===== src/rtl/tow_pkg.sv =====
// tow_pkg: shared state encoding and LED-count helper for the tug-of-war scorer
package tow_pkg;

    typedef enum logic [1:0] {
        PLAY  = 2'd0,
        CLEAR = 2'd1,
        WIN   = 2'd2
    } tow_state_t;

    function automatic int led_n(input int half);
        return 2 * half + 1;
    endfunction

endpackage


===== src/rtl/tow_flasher.sv =====
// tow_flasher: blink enable for the winning LED; counter held at zero until run rises
//   clk  in   system clock, rising edge
//   rst  in   asynchronous active-high reset
//   run  in   high while the match is won; low holds the counter cleared
//   lit  out  high during the first half of each 2^W-cycle period
module tow_flasher #(
    parameter int W = 24
) (
    input  logic clk,
    input  logic rst,
    input  logic run,
    output logic lit
);

    logic [W-1:0] cnt;

    always_ff @(posedge clk or posedge rst) begin
        if (rst)
            cnt <= '0;
        else
            cnt <= run ? cnt + W'(1) : '0;
    end

    assign lit = ~cnt[W-1];

endmodule


===== src/rtl/tow_scorer.sv =====
// tow_scorer: moves the tug-of-war light one step per round, strobes clr, latches the match winner
//   clk        in   system clock, rising edge
//   rst        in   asynchronous active-high reset
//   winrnd     in   one-cycle round-complete pulse
//   right      in   round winner, 1=right 0=left (valid with winrnd)
//   tie        in   round tied, overrides right (valid with winrnd)
//   clr        out  clears upstream push latches after each round, held high once won
//   leds       out  one-hot light position, bit 0 leftmost
//   left_win   out  sticky left-player match win
//   right_win  out  sticky right-player match win
//   Build macro TOW_FLASH_EN: blink the winning LED via tow_flasher; undefined keeps it steady.
module tow_scorer
    import tow_pkg::*;
#(
    parameter int HALF    = 4,
    parameter int CLR_CYC = 4,
    parameter int FLASH_W = 24
) (
    input  logic                    clk,
    input  logic                    rst,
    input  logic                    winrnd,
    input  logic                    right,
    input  logic                    tie,
    output logic                    clr,
    output logic [led_n(HALF)-1:0] leds,
    output logic                    left_win,
    output logic                    right_win
);

    localparam int N  = led_n(HALF);
    localparam int PW = $clog2(N);
    localparam int CW = $clog2(CLR_CYC + 1);
    localparam logic [PW-1:0] PMAX = PW'(2 * HALF);
    localparam logic [PW-1:0] PMID = PW'(HALF);

    if (HALF < 1 || CLR_CYC < 1 || FLASH_W < 2) begin : g_bad_param
        $error("tow_scorer: HALF>=1, CLR_CYC>=1 and FLASH_W>=2 required");
    end

    tow_state_t    state;
    logic [PW-1:0] pos;
    logic [PW-1:0] np;
    logic [CW-1:0] cnt;
    logic [N-1:0]  leds_q;
    logic          accept;
    logic          mv;

    always_comb begin
        accept = state == PLAY && winrnd;
        mv     = accept && !tie;
        np     = !mv ? pos : right ? pos + PW'(1) : pos - PW'(1);
    end

    // PLAY is never entered at an end position, so a tie can't land on 0 or PMAX
    always_ff @(posedge clk or posedge rst) begin
        if (rst) begin
            state     <= PLAY;
            pos       <= PMID;
            cnt       <= '0;
            clr       <= 1'b0;
            left_win  <= 1'b0;
            right_win <= 1'b0;
            leds_q    <= N'(1) << HALF;
        end else if (accept) begin
            pos       <= np;
            leds_q    <= N'(1) << np;
            clr       <= 1'b1;
            cnt       <= CW'(CLR_CYC - 1);
            state     <= (np == PMAX || np == '0) ? WIN : CLEAR;
            right_win <= np == PMAX;
            left_win  <= np == '0;
        end else if (state == CLEAR) begin
            cnt <= cnt - CW'(1);
            if (cnt == '0) begin
                state <= PLAY;
                clr   <= 1'b0;
            end
        end
    end

`ifdef TOW_FLASH_EN
    logic lit;

    tow_flasher #(.W(FLASH_W)) u_flasher (
        .clk (clk),
        .rst (rst),
        .run (state == WIN),
        .lit (lit)
    );

    assign leds = (state == WIN && !lit) ? '0 : leds_q;
`else
    assign leds = leds_q;
`endif

endmodule


===== config.mk =====
export PLATFORM = ihp-sg13g2
export DESIGN_NAME = tow_scorer
export DESIGN_NICKNAME = d
export VERILOG_FILES = /design/src/rtl/tow_pkg.sv /design/src/rtl/tow_flasher.sv /design/src/rtl/tow_scorer.sv
export SDC_FILE = /design/constraint.sdc
export NUM_CORES = 1
export LEC_CHECK = 0
export BUFFER_PORTS_ARGS = -buffer_cell sg13g2_buf_2
export CAP_MARGIN = 40
export CORE_ASPECT_RATIO = 0.8
export CORE_MARGIN = 20
export CORE_UTILIZATION = 42
export DETAILED_ROUTE_END_ITERATION = 7
export SLEW_MARGIN = 25
export SYNTH_ARGS = -nofsm -noshare
export SYNTH_HDL_FRONTEND = slang
export SYNTH_SLANG_ARGS = --single-unit

===== constraint.sdc =====
create_clock -name clk -period 2 [get_ports clk]
set_input_delay 0.4 -clock clk [delete_from_list [all_inputs] [get_ports clk]]
set_output_delay 0.4 -clock clk [all_outputs]
set_load 0.005 [all_outputs]

==> out/metrics.csv, run 1 <==
metric;value;unit
status;completed;
relative slew slack;91.48;%
first-pass GRT wire length;5450;um
crit path capture type;flop;
peak supply drop;1.005;mV
post_cts resized;0;
unrepaired setup endpoints after global routing;no;
Mapped Cells;133;
Comb pwr share;4.7;%
YS warnings;1;
Setup-failing EPs final;0;
most common cell in the netlist;dfrbpq_1;
clock share of power;24.5;%
Vert. Die Dim;102.4;um
fin util;49.71;%
CTS Buf Count;5;
RR Endpoint;leds[1];
Switching Power;0.0001026;W
Initial Util;46.42;%
Via density;6.261;
power per cell area;322.1;nW/um^2
share of cells above drive strength 1;16.34;%
I/O Buffers;16;
Setup Skew;0.003218;ns
Synth Register Bits;19;
Required @ worst endpoint;2.07;ns
Root Buffer;buf_4;
Slew Limit Fails;0;
Tap Count;0;
R2R depth;6;
Core ar.;4409;sq um
CTS HTree Levels;2;
Post-DRT Antenna Nets;0;
largest cells by area after synthesis;dfrbpq_1 45%, o21ai_1 7.5%, nand2_1 4.6%, and2_1 3.5%, buf_8 3.5%;
Worst Setup Start Kind;flop;
reg2reg start;pos[1];
Main synth FF type;dfrbpq_1;
crit share post-route;61.14;%
HP Class;flop to flop;
Vias;958;
CTS sink cnt;19;
# IOs;17;
Critical Path AT;1.29;ns
post-synth top area share;45.48;%
worst slew pin tran;0.2137;ns
drt pass-1 iters;4;
detailed-route DRC error count;0;
Int Pwr;0.0006033;W
chip width;118.0;um
Final nets;159;
Final min period;1.223;ns
# diodes;0;
commonest cells in the synthesized netlist;19 x dfrbpq_1, 17 x o21ai_1, 13 x nand2_1, 12 x inv_1, 8 x and2_1;
Crit Path Class;flop to flop;
Worst-Skew Late Latency;0.18;ns
Die Area;12090;sq um
Hold Vio Cnt, Final;0;
FP Rows;15;
Fill cells;259;
hpwl dp;2663;um
Critical path destination;leds[1];
DR WL/cell;21.90;um
Post-Syn Area;2047;sq um
Synth area leader;dfrbpq_1;
max-fanout violation count;0;
Switching Fraction;14.53;%
clock buffer depth;2;
r2r setup slk;0.78;ns
post-synthesis sequential area ratio;45.48;%
Final TNS setup;0;ns
antenna violations before repair;0;
leakage power;147.8;nW
Worst Setup SP;pos[1];
vias in the first global route;961;
Starting DRT DRC Count;55;
total grt overflow;0;
CTS tree;built;
synth unique cells;30;
overall routing resource usage;4.063;%
Reg power frac;70.7;%
CP max FO;7;
Avg Cell Area, Syn;15.39;sq um
hold-fix buffer count after cts;0;
total of max-cap violations;0;
Post-CTS Setup Inserts;0;
largest net degree at the start of global routing;9;
Area Overhead vs Synth;7.092;%
routed wire length;3351;um
Worst-path clk slew;0.04;ns
syn_nets;138;
max frequency;817.7;MHz
routability cong.;0.4889;
-- cells by family (layout without fill, tap and decap cells) --
group / after synthesis / after routing / synth area share, %
AO/OA/AOI/OAI: 33 / 33 / 15.68
XOR/XNOR: 4 / 4 / 2.837
buffers and inverters: 22 / 42 / 9.842
flip-flops: 19 / 19 / 45.48
multiplexers: 3 / 3 / 2.660
AND/OR/NAND/NOR: 52 / 52 / 23.50
-- state kept, by name (all words and copies together), names as in the netlist --
signal and flops:
state 2, left_win 1, leds 7, clr 1, right_win 1, cnt 3, pos 4
-- critical path, cell delays in order (launching register included) --
cell and delay, ns:
dfrbpq_1 0.25, buf_1 0.19, nor2b_1 0.19, nand3_1 0.11, o21ai_1 0.13, a21o_1 0.16, and2_1 0.09
-- cell type report --
type                    instances  area (sq um)  share of cell area [%]
clock buffers                   5         72.58                   3.311
inverters                      13         72.58                   3.311
flip-flops and latches         19         930.8                   42.47
multi-input cells              92         914.5                   41.72
clock inverters                 1         5.443                  0.2483
repair buffers                 23         196.0                   8.940
-- worst min-delay path by stage --
stage	from	endpoint	depth (start not counted)
after detailed placement	leds[7]	leds[7]	2
final	leds[5]	leds[5]	2
after global routing	clr	clr	2
after CTS	leds[5]	leds[5]	2
after global placement	leds[7]	leds[7]	2
after floorplan	leds[7]	leds[7]	2
-- metrics by stage --
stage               worst slack [ns]  cells  hold WS [ns]  total power (W)  instance area [sq um]
floorplan                     0.9054    133        0.2698        0.0005310                   2047
global placement              0.7024    147        0.2742        0.0005375                   2114
detailed placement            0.6687    147        0.2783        0.0005375                   2114
CTS                           0.7754    153        0.2947        0.0007113                   2192
global route                  0.6772    153        0.3221        0.0007287                   2192
finish                        0.7771    153        0.2908        0.0007060                   2192
-- cells in the final DEF (no fill, tap or decap), types with 3 or more instances in the layout --
master	n
a21o_1	3
a21oi_1	7
a22oi_1	6
and2_1	8
buf_1	7
buf_2	16
buf_4	5
dfrbpq_1	19
inv_1	13
mux2_1	3
nand2_1	13
nand2b_1	5
nand3_1	3
nor2_1	6
o21ai_1	17
or2_1	3
xnor2_1	4
-- layer usage --
layer / part of all wire [%] / up-vias / GRT usage, % / routed length, um
Metal1: - / 502 / - / -
Metal2: 47 / 438 / 8.709 / 1564
Metal3: 52 / 16 / 7.633 / 1743
Metal4: 1.1 / 2 / 0 / 38
Metal5: 0.090 / - / 0 / 3
-- power by group through the flow --
stage | Combinational, W | Clock (W) | Sequential (W)
after floorplan | 0.0000272 | 0 | 0.000504
after CTS | 0.0000332 | 0.000179 | 0.000499
after detailed placement | 0.0000330 | 0 | 0.000505
final | 0.0000335 | 0.000173 | 0.000499
after global routing | 0.0000364 | 0.000194 | 0.000499
after global placement | 0.0000329 | 0 | 0.000505
Power figures use the tool's default switching activity.
==> inputs of run 2 (changes only) <==
--- a/config.mk
+++ b/config.mk
@@ -5,12 +5,13 @@
 export SDC_FILE = /design/constraint.sdc
 export NUM_CORES = 1
 export LEC_CHECK = 0
+export ABC_AREA = 1
 export BUFFER_PORTS_ARGS = -buffer_cell sg13g2_buf_2
 export CAP_MARGIN = 40
-export CORE_ASPECT_RATIO = 0.8
 export CORE_MARGIN = 20
 export CORE_UTILIZATION = 42
 export DETAILED_ROUTE_END_ITERATION = 7
+export PLACE_DENSITY = 0.66
 export SLEW_MARGIN = 25
 export SYNTH_ARGS = -nofsm -noshare
 export SYNTH_HDL_FRONTEND = slang
==> constraint.sdc (replaced) <==
create_clock -name clk -period 1.1 [get_ports clk]
set_input_delay 0.22 -clock clk [delete_from_list [all_inputs] [get_ports clk]]
set_output_delay 0.22 -clock clk [all_outputs]
set_load 0.005 [all_outputs]
==> out/metrics.csv, run 2 <==
metric;value;unit;change
status;complete, but fails checks;;was completed
failing checks;negative setup slack;;
routed wire length;3149;um;was 3351 um
post-synthesis mux area share;0;%;was 2.660%
crit path capture type;flop;;unchanged
Worst-Skew Late Latency;0.19;ns;was 0.18 ns
relative slew slack;90.91;%;was 91.48%
detailed-route DRC error count;0;;unchanged
hpwl dp;2385;um;was 2663 um
max-fanout violation count;0;;unchanged
HP Class;input pin to asynchronous set/reset pin;;was flop to flop
Required @ worst endpoint;1.18;ns;was 2.07 ns
Synth Register Bits;19;;unchanged
Vias;876;;was 958
Post-DRT Antenna Nets;0;;unchanged
Final nets;165;;was 159
overall routing resource usage;4.413;%;was 4.063%
r2r setup slk;-0.04;ns;was 0.78 ns
total grt overflow;0;;unchanged
Synth area leader;dfrbpq_1;;unchanged
Post-Syn Area;1789;sq um;was 2047 sq um
hold-fix buffer count after cts;0;;unchanged
Setup Skew;0.002450;ns;was 0.003218 ns
Core ar.;3919;sq um;was 4409 sq um
Die Area;11080;sq um;was 12,090 sq um
drt pass-1 iters;4;;unchanged
worst slew pin tran;0.2279;ns;was 0.2137 ns
reg2reg start;state[0];;was pos[1]
Compound-Gate Fraction of Synth Area;5.578;%;was 15.68%
design area;2126;sq um;was 2192 sq um
syn_nets;131;;was 138
post-synthesis simple-gate area fraction;33.67;%;was 23.50%
first-pass GRT wire length;5184;um;was 5450 um
Final min period;1.141;ns;was 1.223 ns
Post-DP Area;2001;sq um;was 2114 sq um
post-synthesis xor/xnor area fraction;1.623;%;was 2.837%
Via density;5.509;;was 6.261
I/O Buffers;16;;unchanged
YS warnings;1;;unchanged
setup ws final;-0.04080;ns;was 0.7771 ns
antenna violations before repair;0;;unchanged
Slew Limit Fails;0;;unchanged
Critical Path AT;1.22;ns;was 1.29 ns
clock buffer depth;2;;unchanged
RR Endpoint;leds[3];;was leds[1]
Starting DRT DRC Count;38;;was 55
Setup-failing EPs final;2;;was 0
Worst Setup Start Kind;flop;;unchanged
Worst-path clk slew;0.06;ns;was 0.04 ns
# IOs;17;;unchanged
Tap Count;0;;unchanged
fin cells;159;;was 153
max frequency;876.6;MHz;was 817.7 MHz
Vert. Die Dim;105.3;um;was 102.4 um
peak supply drop;4.257;mV;was 1.005 mV
leakage power;120.5;nW;was 147.8 nW
commonest cells in the synthesized netlist;32 x nand2_1, 19 x dfrbpq_1, 18 x inv_1, 18 x nand3_1;;was 19 x dfrbpq_1, 17 x o21ai_1, 13 x nand2_1, 12 x inv_1, 8 x and2_1
post-synth top area share;52.03;%;was 45.48%
Main synth FF type;dfrbpq_1;;unchanged
max reg flops;7;;unchanged
Hold Worst Slack;0.2996;ns;was 0.2908 ns
largest cells by area after synthesis;dfrbpq_1 52%, nand2_1 13%, nand3_1 9.1%, inv_1 5.5%, o21ai_1 4.1%;;was dfrbpq_1 45%, o21ai_1 7.5%, nand2_1 4.6%, and2_1 3.5%, buf_8 3.5%
FP Rows;16;;was 15
# diodes;0;;unchanged
total of max-cap violations;0;;unchanged
Area Overhead vs Synth;18.86;%;was 7.092%
chip width;105.3;um;was 118.0 um
Crit Path Class;flop to flop;;unchanged
most common cell in the netlist;nand2_1;;was dfrbpq_1
Hold Vio Cnt, Final;0;;unchanged
Mapped Cells;126;;was 133
DR WL/cell;19.81;um;was 21.90 um
routability cong.;0.4945;;was 0.4889
crit share post-route;103.7;%;was 61.14%
unrepaired setup endpoints after global routing;yes;;was no
largest net degree at the start of global routing;9;;unchanged
main combinational cell family by area after synthesis;simple AND/OR/NAND/NOR gates;;unchanged
overall power;0.001144;W;was 0.0007060 W
CTS Buf Count;5;;unchanged
Root Buffer;buf_2;;was buf_4
share of cells above drive strength 1;28.93;%;was 16.34%
CP max FO;6;;was 7
Avg Cell Area, Syn;14.20;sq um;was 15.39 sq um
post-synthesis sequential area ratio;52.03;%;was 45.48%
most common cell after layout, fill and taps aside;nand2_1;;was dfrbpq_1
commonest cells after routing, fill and taps aside;27 x nand2_1, 24 x buf_2, 18 x nand3_1, 17 x dfrbpq_1, 16 x inv_1;;was 19 x dfrbpq_1, 17 x o21ai_1, 16 x buf_2, 13 x inv_1, 13 x nand2_1
vias in the first global route;907;;was 961
Inst Count DP;149;;was 147
Initial Util;45.65;%;was 46.42%
CTS HTree Levels;2;;unchanged
CTS tree;built;;unchanged
synth unique cells;18;;was 30
R2R depth;9;;was 6
CTS sink cnt;19;;unchanged
power per cell area;537.8;nW/um^2;was 322.1 nW/um^2
run 2: cell types whose count changed after synthesis, moves of 3 or more:
cell,delta
nand2_1,+19
nand3_1,+15
o21ai_1,-9
and2_1,-8
a22oi_1,-6
inv_1,+6
a21oi_1,-4
a21o_1,-3
buf_8,-3
mux2_1,-3
nand2_2,+3
or2_1,-3
run 2: worst max-delay path by stage:
| stage | slack (ns) | cells past startpoint | start | to |
|---|---|---|---|---|
| 2_1_floorplan | 0.02 | 8 | state[0] | leds[4] |
| 3_3_place_gp | -0.02 | 10 | tie | right_win |
| 3_5_place_dp | -0.07 | 10 | tie | right_win |
| 4_1_cts | 0.002 | 9 | state[1] | leds[5] |
| 5_1_grt | -0.11 | 9 | state[0] | leds[3] |
| 6_report | -0.04 | 9 | state[0] | leds[3] |
run 2: metrics by stage:
| stage | worst slack (ns) | TNS [ns] | util [%] |
|---|---|---|---|
| finish | -0.04080 | -0.07242 | 54.26 |
| global route | -0.1114 | -0.6781 | 54.26 |
| global placement | -0.01979 | -0.01979 | 51.06 |
| detailed placement | -0.06637 | -0.2375 | 51.06 |
| floorplan | 0.02386 | 0 | - |
| CTS | 0.002411 | 0 | 52.50 |
run 2: cell families (layout without fill, tap and decap cells):
family	Yosys count	in the layout
AND/OR/NAND/NOR	72	72
AO/OA/AOI/OAI	11	11
flip-flops	19	19
buffers and inverters	22	55
XOR/XNOR	2	2
run 2: area by class of cell:
type	instances	area, sq um
clock inverters	1	5.443
inverters	19	110.7
multi-input cells	85	762.0
repair buffers	30	268.5
clock buffers	5	45.36
fillers	231	1793
flip-flops and latches	19	934.4
run 2: per-layer routing:
metal	part of all wire, %	up-vias	wire length (um)	global-route usage (%)
Metal1	-	478	-	-
Metal2	52	377	1648	11.10
Metal4	3.5	0	110	0
Metal5	0	-	0	0
Metal3	44	21	1390	7.072
run 2: report_power, final:
group / switching [W] / total, W / internal [W]
logic: 0.0000164 / 0.0000241 / 0.00000768
clock network: 0.000146 / 0.000239 / 0.0000931
registers: 0 / 0.000881 / 0.000881
total: 0.000162 / 0.00114 / 0.000981
run 2: worst max-delay path: stages (launching register included):
cell and delay, ns:
dfrbpq_2 0.20, nor2_2 0.08, nand3_1 0.12, buf_2 0.12
a21oi_2 0.09, nand3_1 0.13, nand2_2 0.09, buf_2 0.10
nand3_1 0.07, nand2_1 0.04
run 2: repair_timing:
| item | 4_1_cts | 5_1_grt |
|---|---|---|
| pin swaps | 0 | 14 |
| setup endpoints to repair | 1 | 10 |
| resized for setup | 1 | 14 |
| setup buffers | 0 | 5 |
==> inputs of run 3 (changes only) <==
--- a/config.mk
+++ b/config.mk
@@ -8,10 +8,11 @@
 export ABC_AREA = 1
 export BUFFER_PORTS_ARGS = -buffer_cell sg13g2_buf_2
 export CAP_MARGIN = 40
-export CORE_MARGIN = 20
+export CORE_MARGIN = 25
 export CORE_UTILIZATION = 42
 export DETAILED_ROUTE_END_ITERATION = 7
 export PLACE_DENSITY = 0.66
+export SKIP_CTS_REPAIR_TIMING = 1
 export SLEW_MARGIN = 25
 export SYNTH_ARGS = -nofsm -noshare
 export SYNTH_HDL_FRONTEND = slang
==> out/metrics.csv, run 3 (synthesis results as in run 2) <==
metric;value;unit;change
status;complete, but fails checks;;unchanged
failing checks;negative setup slack;;unchanged
crit share post-route;100.5;%;was 103.7%
CTS sink cnt;19;;unchanged
Initial Util;45.65;%;unchanged
max reg flops;7;;unchanged
design area;2121;sq um;was 2126 sq um
Post-DP Area;2005;sq um;was 2001 sq um
Worst-path clk slew;0.05;ns;was 0.06 ns
FP Rows;16;;unchanged
total of max-cap violations;0;;unchanged
leakage power;123.8;nW;was 120.5 nW
area of the multi-input gates;740.3;sq um;was 762.0 sq um
CP max FO;7;;was 6
# IOs;17;;unchanged
max-fanout violation count;0;;unchanged
peak supply drop;3.746;mV;was 4.257 mV
commonest cells after routing, fill and taps aside;31 x nand2_1, 24 x buf_2, 19 x inv_1, 18 x nand3_1, 17 x dfrbpq_1;;was 27 x nand2_1, 24 x buf_2, 18 x nand3_1, 17 x dfrbpq_1, 16 x inv_1
Crit path max-delay family;simple AND/OR/NAND/NOR gates;;unchanged
Vias;888;;was 876
antenna violations before repair;0;;unchanged
Crit Path Class;flop to flop;;unchanged
most common cell after layout, fill and taps aside;nand2_1;;unchanged
Final nets;167;;was 165
worst slew pin tran;0.1877;ns;was 0.2279 ns
Crit path largest cell delay;0.20;ns;about the same
max frequency;905.0;MHz;was 876.6 MHz
Die Area;13290;sq um;was 11,080 sq um
first-pass GRT wire length;5018;um;was 5184 um
largest net degree at the start of global routing;9;;unchanged
Setup Skew;0.007596;ns;was 0.002450 ns
routability cong.;0.4661;;was 0.4945
Slew Limit Fails;0;;unchanged
Hold Vio Cnt, Final;0;;unchanged
Hold Worst Slack;0.2952;ns;was 0.2996 ns
chip width;115.3;um;was 105.3 um
detailed-route DRC error count;0;;unchanged
FF+latch area;934.4;sq um;unchanged
overall power;0.001141;W;was 0.001144 W
Worst Setup Start Kind;flop;;unchanged
HP Class;flop to flop;;was input pin to asynchronous set/reset pin
worst-path cell chain;nor2_2 > nand3_1 > buf_2 > a21oi_2 > nand3_1 > nand2_2 > nand3_1 > nand2_1;;was nor2_2 > nand3_1 > buf_2 > a21oi_2 > nand3_1 > nand2_2 > buf_2 > nand3_1 > nand2_1
Final min period;1.105;ns;was 1.141 ns
Root Buffer;buf_2;;unchanged
Starting DRT DRC Count;68;;was 38
CTS tree;built;;unchanged
Fill cells;220;;was 231
routed wire length;3280;um;was 3149 um
slowest CP cell;dfrbpq_2;;unchanged
Area Overhead vs Synth;18.56;%;was 18.86%
Required @ worst endpoint;1.16;ns;was 1.18 ns
Tap Count;0;;unchanged
unrepaired setup endpoints after global routing;yes;;unchanged
share of cells above drive strength 1;23.60;%;was 28.93%
CTS HTree Levels;2;;unchanged
Core ar.;3919;sq um;unchanged
Final TNS setup;-0.005026;ns;was -0.07242 ns
drt pass-1 iters;4;;unchanged
overall routing resource usage;3.329;%;was 4.413%
power per cell area;537.9;nW/um^2;was 537.8 nW/um^2
total grt overflow;0;;unchanged
vias in the first global route;857;;was 907
DR WL/cell;20.37;um;was 19.81 um
setup ws final;-0.005026;ns;was -0.04080 ns
hpwl dp;2466;um;was 2385 um
Worst-Skew Late Latency;0.18;ns;was 0.19 ns
Buffers & Inverters on Critical Path;1;;was 2
Setup-failing EPs final;1;;was 2
clock buffer depth;2;;unchanged
Via density;5.516;;was 5.509
# diodes;0;;unchanged
Critical Path AT;1.17;ns;was 1.22 ns
Post-DRT Antenna Nets;0;;unchanged
crit path capture type;flop;;unchanged
relative slew slack;92.52;%;was 90.91%
I/O Buffers;16;;unchanged
most used cell, CP;nand3_1;;unchanged
Vert. Die Dim;115.3;um;was 105.3 um
CTS Buf Count;5;;unchanged
==> run 3: cell types whose count changed in the layout (fill, tap and decap cells not counted), sizes merged <==
cell,delta
buf,+2
==> run 3: tightest hold or removal path: cells and delay by family, from the launching register on <==
kind	cells	cell delay, ns
AOI/OAI and AO/OA	2	0.08
DFF	1	0.19
==> run 3: final cells by class <==
cell class | instances | share of cell area [%]
timing repair buffer | 32 | 13.69
clock inverter | 1 | 0.2566
inverter | 19 | 4.962
clock buffer | 5 | 2.139
multi-input combinational | 85 | 34.90
sequential | 19 | 44.05
==> run 3: power breakdown <==
group | switching [W] | total [W] | internal (W)
combinational | 0.0000160 | 0.0000245 | 0.00000844
sequential | 0 | 0.000881 | 0.000881
clock | 0.000142 | 0.000236 | 0.0000932
total | 0.000158 | 0.00114 | 0.000982
==> run 3: final timing paths <==
path | start | to | slack [ns] | depth (start not counted)
setup / recovery | state[0] | leds[5] | -0.005 | 8
hold / removal | cnt[2] | cnt[2] | 0.30 | 2
setup reg to reg | state[0] | leds[5] | -0.005 | 8
hold reg to reg | cnt[2] | cnt[2] | 0.30 | 2
max in group asynchronous | rst | leds[6] | 0.52 | 3
min in group asynchronous | rst | leds[7] | 0.38 | 2
==> run 3: layer usage <==
layer	global-route usage (%)	share of wire (%)	up-vias	wire length [um]
Metal4	0	3.4	0	110
Metal2	7.661	51	381	1685
Metal5	0	0	-	0
Metal3	5.839	45	26	1484
Metal1	-	-	481	-
==> run 3: through the flow <==
stage                     setup slack (ns)  std cells  utilization (%)
after floorplan                    0.02386        126                -
after global placement            0.005632        148            51.16
after detailed placement          -0.03657        148            51.16
after CTS                          0.01995        154            52.45
after global routing               -0.1062        161            54.12
final                            -0.005026        161            54.12
